### src/rtl/im_fetch_param.sv
// Instruction memory with a program-load write port and a one-entry fetch register.
// A fetch returns one word or an address-wrapping pair of words, one cycle after it is accepted.
module im_fetch_param #(
  parameter int              XLEN     = 32,
  parameter int              ADDR_W   = 6,
  parameter logic [XLEN-1:0] NOP_WORD = 32'h0000_0013
) (
  input  logic                clk,
  input  logic                reset,
  input  logic                wr_en,
  input  logic [ADDR_W-1:0]   wr_addr,
  input  logic [XLEN-1:0]     wr_data,
  input  logic                fetch_req,
  input  logic [ADDR_W-1:0]   fetch_pc,
  input  logic                fetch_pair,
  output logic                fetch_ready,
  output logic                ir_valid,
  input  logic                ir_ready,
  output logic [2*XLEN-1:0]   ir,
  output logic [ADDR_W-1:0]   ir_pc,
  output logic [ADDR_W:0]     load_count
);

  localparam int              DEPTH = 1 << ADDR_W;
  localparam logic [ADDR_W:0] FULL  = (ADDR_W+1)'(DEPTH);

  logic [XLEN-1:0]   mem [DEPTH];
  logic [DEPTH-1:0]  written;
  logic [ADDR_W-1:0] pc_next;
  logic [XLEN-1:0]   word_a;
  logic [XLEN-1:0]   word_b;
  logic              accept;

  // Handshake: a fetch transfers on a rising edge where fetch_req && fetch_ready;
  // a result transfers on a rising edge where ir_valid && ir_ready. While ir_valid
  // is high and ir_ready low, ir/ir_pc/ir_valid hold and fetch_ready is low.
  assign fetch_ready = !ir_valid || ir_ready;
  assign accept      = fetch_req && fetch_ready;
  assign pc_next     = fetch_pc + ADDR_W'(1);

  // Write-first forwarding; written bits make stale contents read as NOP_WORD.
  assign word_a = (wr_en && (wr_addr == fetch_pc)) ? wr_data :
                  (written[fetch_pc] ? mem[fetch_pc] : NOP_WORD);
  assign word_b = (wr_en && (wr_addr == pc_next)) ? wr_data :
                  (written[pc_next] ? mem[pc_next] : NOP_WORD);

  always_ff @(posedge clk) begin
    if (wr_en) mem[wr_addr] <= wr_data;
  end

  always_ff @(posedge clk or negedge reset) begin
    if (!reset) begin
      written    <= '0;
      load_count <= '0;
    end else if (wr_en) begin
      written[wr_addr] <= 1'b1;
      if (!written[wr_addr] && (load_count != FULL))
        load_count <= load_count + (ADDR_W+1)'(1);
    end
  end

  always_ff @(posedge clk or negedge reset) begin
    if (!reset) begin
      ir_valid <= 1'b0;
      ir       <= '0;
      ir_pc    <= '0;
    end else if (accept) begin
      ir_valid <= 1'b1;
      ir       <= {word_a, (fetch_pair ? word_b : {XLEN{1'b0}})};
      ir_pc    <= fetch_pc;
    end else if (ir_ready) begin
      ir_valid <= 1'b0;
    end
  end

endmodule

### config.mk
export PLATFORM = asap7
export DESIGN_NAME = im_fetch_param
export DESIGN_NICKNAME = d
export VERILOG_FILES = /design/src/rtl/im_fetch_param.sv
export SDC_FILE = /design/constraint.sdc
export NUM_CORES = 2
export LEC_CHECK = 0
export ABC_AREA = 0
export BUFFER_PORTS_ARGS = -buffer_cell BUFx2_ASAP7_75t_R
export CORE_UTILIZATION = 63
export CORNER = BC
export CTS_CLUSTER_DIAMETER = 20
export DETAILED_ROUTE_END_ITERATION = 8
export PLACE_DENSITY = 0.82
export SYNTH_ARGS = -nofsm -noshare
export SYNTH_HDL_FRONTEND = slang
export SYNTH_SLANG_ARGS = --single-unit
export TNS_END_PERCENT = 10
### constraint.sdc
# times in ps, capacitances in fF
create_clock -name clk -period 274 [get_ports clk]
set_input_delay 27.4 -clock clk [delete_from_list [all_inputs] [get_ports clk]]
set_output_delay 27.4 -clock clk [all_outputs]
set_load 2 [all_outputs]
### asap7_excerpts/config.mk
# Excerpt of asap7/config.mk
# The design's config.mk overrides what is set with ?=.
export DONT_USE_CELLS          = *x1p*_ASAP7* *xp*_ASAP7*
export DONT_USE_CELLS          += SDF* ICG*
export IO_PLACER_H             ?= M4
export IO_PLACER_V             ?= M5
export MIN_ROUTING_LAYER       ?= M2
export MIN_CLK_ROUTING_LAYER   ?= M4
export MAX_ROUTING_LAYER       ?= M7
### asap7_excerpts/tech.lef
# Excerpt of asap7/lef/asap7_tech_1x_201209.lef
LAYER M2
  TYPE ROUTING ;
  DIRECTION HORIZONTAL ;
  WIDTH 0.018 ;
  PITCH 0.045 0.036 ;
END M2
LAYER M3
  TYPE ROUTING ;
  DIRECTION VERTICAL ;
  PITCH 0.036 ;
  WIDTH 0.018 ;
END M3
LAYER M4
  TYPE ROUTING ;
  DIRECTION HORIZONTAL ;
  PITCH 0.048 ;
  WIDTH 0.024 ;
END M4
LAYER M5
  TYPE ROUTING ;
  DIRECTION VERTICAL ;
  PITCH 0.048 ;
  WIDTH 0.024 ;
END M5
LAYER M6
  TYPE ROUTING ;
  DIRECTION HORIZONTAL ;
  PITCH 0.064 ;
  WIDTH 0.032 ;
END M6
LAYER M7
  TYPE ROUTING ;
  DIRECTION VERTICAL ;
  PITCH 0.064 ;
  WIDTH 0.032 ;
  TYPE ROUTING ;
  DIRECTION VERTICAL ;
END M7
# Excerpt of asap7/lef/asap7sc7p5t_28_R_1x_220121a.lef
SITE asap7sc7p5t
  CLASS CORE ;
  SIZE 0.054 BY 0.270 ;
END asap7sc7p5t
### asap7_excerpts/setRC.tcl
# Excerpt of asap7/setRC.tcl
# Resistance in kohm and capacitance in fF, per um of wire. Final timing uses extracted values instead.
set_layer_rc -layer M2 -resistance 4.62311E-02 -capacitance 1.84542E-01
set_layer_rc -layer M3 -resistance 3.63251E-02 -capacitance 1.53955E-01
set_layer_rc -layer M4 -resistance 2.03083E-02 -capacitance 1.89434E-01
set_layer_rc -layer M5 -resistance 1.93005E-02 -capacitance 1.71593E-01
set_layer_rc -layer M6 -resistance 1.18619E-02 -capacitance 1.76146E-01
set_layer_rc -layer M7 -resistance 1.25311E-02 -capacitance 1.47030E-01
set_wire_rc -signal -resistance 3.23151E-02 -capacitance 1.73323E-01
set_wire_rc -clock -resistance 5.13971E-02 -capacitance 1.44549E-01
### asap7_excerpts/cells.lib
/* Excerpt of the cell library that the flow read, with its values unchanged. Cells: for some kinds
   of gate, the type with the most instances after synthesis. Some cells of the worst setup path
   after synthesis are included. Some of that path's arcs have their delay table, with only the
   index points near the path's slews and loads. Of an arc's conditions, only those that set its
   delay on the path are kept. Further tables are examples, with their first few index points only.
   All files have the units and conditions of the first. Other cells, attributes and tables are
   omitted. */
/* asap7/lib/NLDM/asap7sc7p5t_AO_RVT_FF_nldm_211120.lib.gz */
library (asap7sc7p5t_AO_RVT_FF_nldm_211120) {
  delay_model : table_lookup;
  capacitive_load_unit (1,ff);
  leakage_power_unit : "1pW";
  time_unit : "1ps";
  voltage_unit : "1V";
  input_threshold_pct_fall : 50;
  input_threshold_pct_rise : 50;
  nom_temperature : 0;
  nom_voltage : 0.77;
  output_threshold_pct_fall : 50;
  output_threshold_pct_rise : 50;
  slew_lower_threshold_pct_fall : 10;
  slew_lower_threshold_pct_rise : 10;
  slew_upper_threshold_pct_fall : 90;
  slew_upper_threshold_pct_rise : 90;
  operating_conditions (PVT_0P77V_0C) {
    process : 1;
    temperature : 0;
    voltage : 0.77;
  }
  power_lut_template (power_template_7x7_x1) {
    variable_1 : input_transition_time;
    variable_2 : total_output_net_capacitance;
  }
  cell (AO21x1_ASAP7_75t_R) {
    area : 0.08748;
    leakage_power () {
      value : 82.0151;
    }
    pin (Y) {
      direction : output;
      function : "(A1 * A2) + (B)";
      max_capacitance : 46.08;
      internal_power () {
        related_pin : "B";
        when : "(!A1 * !A2)";
        rise_power (power_template_7x7_x1) {
          index_1 ("5, 10, 20");
          index_2 ("0.72, 1.44");
          values ( \
            "0.124563, 0.130423", \
            "0.118582, 0.123404", \
            "0.11508, 0.119451" \
          );
        }
      }
    }
    pin (A1) {
      direction : input;
      capacitance : 0.620008;
    }
    pin (A2) {
      direction : input;
      capacitance : 0.634173;
    }
    pin (B) {
      direction : input;
      capacitance : 0.634463;
    }
  }
}
/* asap7/lib/NLDM/asap7sc7p5t_INVBUF_RVT_FF_nldm_220122.lib.gz */
library (asap7sc7p5t_INVBUF_RVT_FF_nldm_211120) {
  lu_table_template (delay_template_7x7_x1) {
    variable_1 : input_net_transition;
    variable_2 : total_output_net_capacitance;
  }
  cell (BUFx3_ASAP7_75t_R) {
    area : 0.08748;
    pin (Y) {
      direction : output;
      function : "A";
      max_capacitance : 92.16;
      timing () {
        related_pin : "A";
        timing_sense : positive_unate;
        timing_type : combinational;
        cell_rise (delay_template_7x7_x1) {
          index_1 ("5, 10, 20");
          index_2 ("2.88, 5.76, 11.52, 23.04");
          values ( \
            "13.2707, 16.1685, 21.4832, 31.7658", \
            "14.7776, 17.6644, 22.9715, 33.2555", \
            "17.495, 20.3944, 25.6585, 35.9459" \
          );
        }
      }
    }
    pin (A) {
      direction : input;
      capacitance : 0.693513;
    }
  }
}
/* asap7/lib/NLDM/asap7sc7p5t_OA_RVT_FF_nldm_211120.lib.gz */
library (asap7sc7p5t_OA_RVT_FF_nldm_211120) {
  lu_table_template (delay_template_7x7_x1) {
    variable_1 : input_net_transition;
    variable_2 : total_output_net_capacitance;
  }
  cell (OA211x2_ASAP7_75t_R) {
    area : 0.11664;
    pin (Y) {
      direction : output;
      function : "(A1 * B * C) + (A2 * B * C)";
      max_capacitance : 92.16;
      timing () {
        related_pin : "C";
        timing_sense : positive_unate;
        timing_type : combinational;
        when : "(A1 * A2 * B)";
        cell_fall (delay_template_7x7_x1) {
          index_1 ("10, 20, 40");
          index_2 ("1.44, 2.88, 5.76");
          values ( \
            "28.6706, 31.5883, 36.2155", \
            "31.9513, 34.8739, 39.486", \
            "39.046, 41.9706, 46.5695" \
          );
        }
      }
    }
    pin (A1) {
      direction : input;
      capacitance : 0.541166;
    }
    pin (A2) {
      direction : input;
      capacitance : 0.570419;
    }
    pin (B) {
      direction : input;
      capacitance : 0.437017;
    }
    pin (C) {
      direction : input;
      capacitance : 0.447261;
    }
  }
}
/* asap7/lib/NLDM/asap7sc7p5t_SIMPLE_RVT_FF_nldm_211120.lib.gz */
library (asap7sc7p5t_SIMPLE_RVT_FF_nldm_250407) {
  lu_table_template (delay_template_7x7) {
    variable_1 : input_net_transition;
    variable_2 : total_output_net_capacitance;
  }
  cell (AND2x2_ASAP7_75t_R) {
    area : 0.08748;
    pin (Y) {
      direction : output;
      function : "(A * B)";
      max_capacitance : 92.16;
      timing () {
        related_pin : "A";
        timing_sense : positive_unate;
        timing_type : combinational;
        cell_fall (delay_template_7x7) {
          index_1 ("10, 20, 40");
          index_2 ("1.44, 2.88");
          values ( \
            "16.4898, 18.7461", \
            "19.8157, 22.0731", \
            "25.0816, 27.4386" \
          );
        }
      }
    }
    pin (A) {
      direction : input;
      capacitance : 0.565527;
    }
    pin (B) {
      direction : input;
      capacitance : 0.577011;
    }
  }
  cell (NOR2x1_ASAP7_75t_R) {
    area : 0.08748;
    cell_leakage_power : 45.8729;
    leakage_power () {
      value : 45.8729;
    }
    pin (Y) {
      direction : output;
      function : "(!A * !B)";
      max_capacitance : 46.08;
    }
    pin (A) {
      direction : input;
      capacitance : 1.08944;
    }
    pin (B) {
      direction : input;
      capacitance : 1.10419;
    }
  }
  cell (OR4x1_ASAP7_75t_R) {
    area : 0.10206;
    pin (Y) {
      direction : output;
      function : "(A) + (B) + (C) + (D)";
      max_capacitance : 46.08;
      timing () {
        related_pin : "C";
        timing_sense : positive_unate;
        timing_type : combinational;
        cell_fall (delay_template_7x7) {
          index_1 ("5, 10");
          index_2 ("0.72, 1.44");
          values ( \
            "25.011, 27.8934", \
            "25.9044, 28.7735" \
          );
        }
      }
    }
    pin (A) {
      direction : input;
      capacitance : 0.65693;
    }
    pin (B) {
      direction : input;
      capacitance : 0.613645;
    }
    pin (C) {
      direction : input;
      capacitance : 0.612334;
    }
    pin (D) {
      direction : input;
      capacitance : 0.630443;
    }
  }
  cell (XNOR2x2_ASAP7_75t_R) {
    area : 0.16038;
    pin (Y) {
      direction : output;
      function : "(A * B) + (!A * !B)";
      max_capacitance : 92.16;
      timing () {
        related_pin : "B";
        timing_sense : negative_unate;
        timing_type : combinational;
        when : "!A";
        cell_fall (delay_template_7x7) {
          index_1 ("10, 20, 40");
          index_2 ("2.88, 5.76, 11.52");
          values ( \
            "28.3497, 32.6001, 39.9901", \
            "30.2613, 34.5213, 41.9206", \
            "32.8804, 37.1038, 44.4967" \
          );
        }
      }
    }
    pin (A) {
      direction : input;
      capacitance : 1.08224;
    }
    pin (B) {
      direction : input;
      capacitance : 1.01434;
    }
  }
}
/* asap7/lib/NLDM/asap7sc7p5t_SEQ_RVT_FF_nldm_220123.lib */
library (asap7sc7p5t_SEQ_RVT_FF_nldm_220123) {
  power_lut_template (passive_power_template_7x1) {
    variable_1 : input_transition_time;
  }
  cell (DFFHQNx1_ASAP7_75t_R) {
    area : 0.2916;
    leakage_power () {
      value : 150.698;
    }
    pin (QN) {
      direction : output;
      function : "IQN";
      max_capacitance : 46.08;
    }
    pin (CLK) {
      direction : input;
      capacitance : 0.52201;
      internal_power () {
        when : "(!D * !QN)";
        fall_power (passive_power_template_7x1) {
          index_1 ("5, 10");
          values ( \
            "0.729938, 0.724046" \
          );
        }
      }
    }
    pin (D) {
      direction : input;
      capacitance : 0.62135;
    }
    ff (IQN,IQNN) {
      clocked_on : "CLK";
      next_state : "!D";
    }
  }
}
---- The excerpt's cells in the synthesized netlist ----
instances and area
  cell              count   area of all instances (um^2)
  AO21x1            2,801   245.031
  NOR2x1            2,090   182.833
  DFFHQNx1          2,048   597.197
  AND2x2            536     46.889
  OA211x2           316     36.858
  BUFx3             100     8.748
  OR4x1             17      1.735
  XNOR2x2           14      2.245
  other types (46)  4,399   502.820
  all cells         12,321  1,624.358

---- Worst setup path after synthesis, arc by arc ----
OpenSTA, ideal clock, no wires.
start of the path
  kind .................................... input -> register
  arrival at the input port ............... 27.4 ps
arcs
  cell     timing arc  edge in and out  input transition (ps)  load capacitance (fF)  arc delay (ps)  output arrival (ps)
  BUFx3    A -> Y      rise -> rise     0.0                    6.62                   15.5            42.9
  AND4x1   D -> Y      rise -> rise     16.3                   0.69                   22.7            65.5
  BUFx3    A -> Y      rise -> rise     10.3                   7.41                   19.3            84.8
  XNOR2x2  B -> Y      rise -> fall     17.9                   5.26                   33.4            118.2
  BUFx2    A -> Y      fall -> fall     17.9                   6.12                   23.9            142.1
  AND2x2   A -> Y      fall -> fall     18.3                   1.96                   20.1            162.2
  BUFx2    A -> Y      fall -> fall     8.6                    5.51                   20.3            182.4
  OA211x2  C -> Y      fall -> fall     16.7                   0.61                   29.2            211.6
  OR4x1    C -> Y      fall -> fall     9.2                    1.08                   27.2            238.8
  OAI21x1  A2 -> Y     fall -> rise     11.8                   0.62                   8.9             247.7
end of the path
  arrival ................................. 247.7 ps
  data required time ...................... 258.9 ps
  setup slack ............................. 11.2 ps

==> impl_summary.txt <==
----------------------------------------------------
[Floorplanning]
  Die width ... around 53 µm
  Cell row count ... 187
  Core Area ... 2560 µm²
  Initial standard-cell utilization of the core ... 0.634
  Top-level I/O count ... around 130
  Die outline height ... roughly 53 µm
  Die area ... approximately 2800 µm²

[Placement]
  Total placed cells including tap cells ... approximately 13000
  Count of buffers inserted at the top-level ports ... 128
  Placement Cell Area ... around 1700 µm²
  Final HPWL DP ... around 39000 µm
  Pre-CTS setup slack ... -30.4 ps
  Routability congestion estimate from global placement ... roughly 0.68

[Outcome]
  Status ... finished with violations
  Violated checks ... setup timing

[Power and ir drop]
  Part of the power in the clock network ... 0.292
  Register share of total power ... 0.460
  Power density normalized to cell area ... about 22000 nW/µm²
  Switching power as a share of total power ... 0.285
  Leakage power ... between 1000 and 1500 nW
  Worst IR Drop VDD ... between 10 and 15 mV
  Net switching power ... ~11 mW
  Internal power ... ~28 mW
  Combinational Power Share ... 0.248

[Detailed routing]
  M4 Wirelength ... 12900 µm
  Drt drc ... 0
  Via density per instance ... approximately 10
  Detailed-router iteration count before antenna repair ... 6
  Wire length on M3 ... roughly 25000 µm
  Length of routed wiring on M2 ... 13900 µm
  Routed wire length ... between 50000 and 60000 µm
  Iteration-0 DRC count of the detailed router ... approximately 5300
  Average wire per cell in the routed design ... roughly 4.2 µm
  Number of nets still failing antenna checks after routing ... 0
  Number of vias after detailed routing ... 136635

[STA]
  RSZ-0062 raised after global routing ... true
  Normalized max-slew margin ... 0.423
  Total negative slack for setup checks ... -104 ps
  Achievable Freq ... between 3000 and 4000 MHz
  Least setup slack across all paths after layout ... -8.19 ps
  Final critical delay including setup and external delays ... 282 ps
  Final setup violation count ... 32
  Slew Limit Fails ... 0
  Part of the cycle the worst path needs ... 1.03
  Final clock skew ... between 15 and 20 ps
  Number of endpoints with negative hold slack in the final report ... 0
  Tightest Pin Transition ... ~180 ps

[Critical path]
  Flop-to-flop setup slack ... -8 ps
  Register-to-Register Path Depth ... 10
  Worst setup path end ... ir[16]
  Crit path max-delay family ... compound AO/OA/AOI/OAI gates
  Worst Path Buf+Inv ... 2
  Largest incremental delay on the critical path ... approximately 47 ps
  Cells along the critical path ... AND2x2, AO21x1, BUFx3, AND3x1, OR4x1, OA211x2, OA31x2, NOR2x2, BUFx12f, AO221x1
  Worst reg2reg endpoint ... ir[16]
  Endpoint type of the worst setup path ... flop
  Cell count along the critical path ... 10
  WP data arrival ... approximately 350 ps
  Critical Setup Path Class ... reg2reg
  Largest fanout of any net on the critical path ... 11
  Critical path required time ... 340 ps
  Master of the slowest instance on the critical path ... DFFASRHQNx1
  Nature of the critical path startpoint ... flop
  Worst setup startpoint ... written[23]
  R2R Path Start ... written[23]

[Layout]
  Count of antenna diodes in the layout ... 0
  Post-layout net count ... 12769
  Layout filler cell count ... about 12000
  Post-Layout Cell Count ... between 10000 and 15000
  Area growth syn-to-layout ... 9.10%
  Post-route cell area ... approximately 1800 µm²
  Fraction of final layout cells sized beyond drive strength 1 ... 0.256

[Clock network]
  Number of H-tree levels ... 3
  Clock transition at the registers of the reported paths ... ~14 ps
  TritonCTS clock tree ... built
  Number of buffers added by the clock tree synthesis step ... between 100 and 150
  Clock latency at the later pin of the worst-skew pair ... between 90 and 100 ps
  CTS max path bufs ... 3
  Clock sink count ... about 2200
  Master cell of the clock root buffer ... BUFx16f

[Synth]
  Area fraction of the dominant cell type after synthesis ... 0.368
  Cell taking the most area after synthesis ... DFFHQNx1
  Dominant cell by count in the synthesized netlist ... AO21x1
  Synth top cells by count ... AO21x1 (2801), NOR2x1 (2090), DFFHQNx1 (2048)
  Ranking of synthesized cells by area ... DFFHQNx1 (37%), AO21x1 (15%), NOR2x1 (11%)
  Number of warnings issued by yosys ... 1
  Distinct cell type count after synthesis ... 54
  Cells after Synth ... 12321
  Cell area after synthesis ... roughly 1600 µm²
  Syn avg cell area ... 0.132 µm²
  Portion of the post-synthesis area used by sequential elements ... 0.401
  Count of state elements after synthesis ... 2190
  Leading register cell type out of synthesis ... DFFHQNx1
  Share of synthesized registers carrying an async set or reset ... 0.0648

[Global routing]
  Pin count of the biggest net entering global routing ... 85
  Busiest layer in global routing ... M2
  Vias in the first global route ... approximately 120k
  Overall fraction of global-route tracks in use ... 0.232
  Congestion Overflow GR ... 0
  Routing usage on M2 ... 0.468
  M4 track demand over resource in global routing ... 0.130
  Routing usage on M3 ... 0.444
  Wire length of the first global-routing pass ... just under 80000 µm

[Worst hold path]
  Class of the most critical hold timing path ... in2reg

[Run]
  Max Cap Viol ... 0

----------------------------------------------------
## cell families (layout without fill, tap and decap cells)
group / Yosys count / count (layout) / share of synthesized area
and+or+nand+nor: 3574 / 3574 / 0.193
AOI/OAI and AO/OA: 4831 / 4831 / 0.331
DFF: 2190 / 2190 / 0.401
buffers and inverters: 1703 / 2056 / 0.0729
xor gates and xnor gates: 22 / 22 / 0.00222
other: 1 / 142 / 0.0000269
## power by group through the flow
| stage | logic [mW] | registers [mW] | clock network (mW) |
|---|---|---|---|
| 4_1_cts | 9.62 | 18.2 | 11.4 |
| 6_report | 9.82 | 18.2 | 11.6 |
| 3_3_place_gp | 9.34 | 18.5 | 0 |
| 5_1_grt | 10.0 | 18.3 | 11.8 |
| 2_1_floorplan | 8.06 | 18.2 | 0 |
| 3_5_place_dp | 9.48 | 18.5 | 0 |
## registers in the layout, indices dropped and copies added (netlist names)
name        cells
ir_pc           6
ir             64
mem          2048
written        64
ir_valid        1
load_count      7
## through the flow
step | total power, mW | util | hold WS [ps]
after floorplan | 26.3 | - | 10.5
after CTS | 39.3 | 0.692 | 0.233
after detailed placement | 28.0 | 0.660 | 38.2
after global placement | 27.8 | 0.660 | 40.3
after global routing | 40.1 | 0.692 | 9.26
final | 39.6 | 0.692 | 14.2
## worst reg2reg max path, stage delays in order (launching register included)
cell	delay (ps)
DFFASRHQNx1	47
AND2x2	20
AO21x1	18
BUFx3	14
AND3x1	12
OR4x1	26
OA211x2	29
OA31x2	23
NOR2x2	18
BUFx12f	25
AO221x1	27
## layer usage
metal	part of all wire	up-vias
M3	0.44	17508
M2	0.25	71020
M5	0.076	183
M7	0.0041	-
M1	-	44905
M6	0.0040	48
M4	0.23	2971
## cell type report
cell class / instances / area (µm²) / share of cell area
tap: 563 / 16.4 / 0.00926
timing repair buffer: 1549 / 161 / 0.0911
inverter: 297 / 13.3 / 0.00752
clock inverter: 42 / 5.55 / 0.00313
tie: 142 / 6.21 / 0.00350
clock buffer: 168 / 62.0 / 0.0350
multi-input combinational: 8427 / 856 / 0.483
sequential: 2190 / 651 / 0.367
## placed cells by master, fill, tap and decap left out, types with 20 or more instances in the layout
master / synthesis / final
DFFASRHQNx1: 142 / 142
OA211x2: 316 / 316
OA222x2: 183 / 183
TIEHIx1: 1 / 142
AO21x1: 2801 / 2801
AND3x1: 402 / 400
OA21x2: 32 / 32
BUFx2: 1285 / 326
AOI211x1: 47 / 47
OR2x2: 73 / 71
DFFHQNx1: 2048 / 2048
BUFx6f: 10 / 483
NAND2x1: 189 / 188
AOI21x1: 36 / 36
OAI21x1: 44 / 44
OAI22x1: 183 / 183
AO221x1: 806 / 806
NOR2x1: 2090 / 2074
AND2x2: 536 / 534
BUFx3: 100 / 739
OA22x2: 191 / 191
AO211x2: 20 / 20
AO32x1: 22 / 22
INVx1: 292 / 290
BUFx24: 0 / 126
OR3x1: 237 / 237
OA33x2: 79 / 79
AO222x2: 28 / 28
## worst min-delay path by stage
stage | slack (ps) | start | end | depth (start not counted)
global route | 9 | fetch_pair | ir[4] | 5
global placement | 40 | reset | load_count[3] | 1
floorplan | 10 | reset | ir[0] | 0
CTS | 0.2 | wr_data[25] | mem[20][25] | 4
detailed placement | 38 | reset | load_count[3] | 1
finish | 14 | wr_data[26] | mem[46][26] | 5
## timing repair
action / CTS / global route
resized for setup: 2 / 4
hold endpoints to repair: 1427 / 0
setup buffers: 0 / 2
pin swaps: 3 / 18
setup endpoints to repair: 16 / 56
hold buffers: 193 / 0
Note: power is estimated with default switching activity, not from simulation.
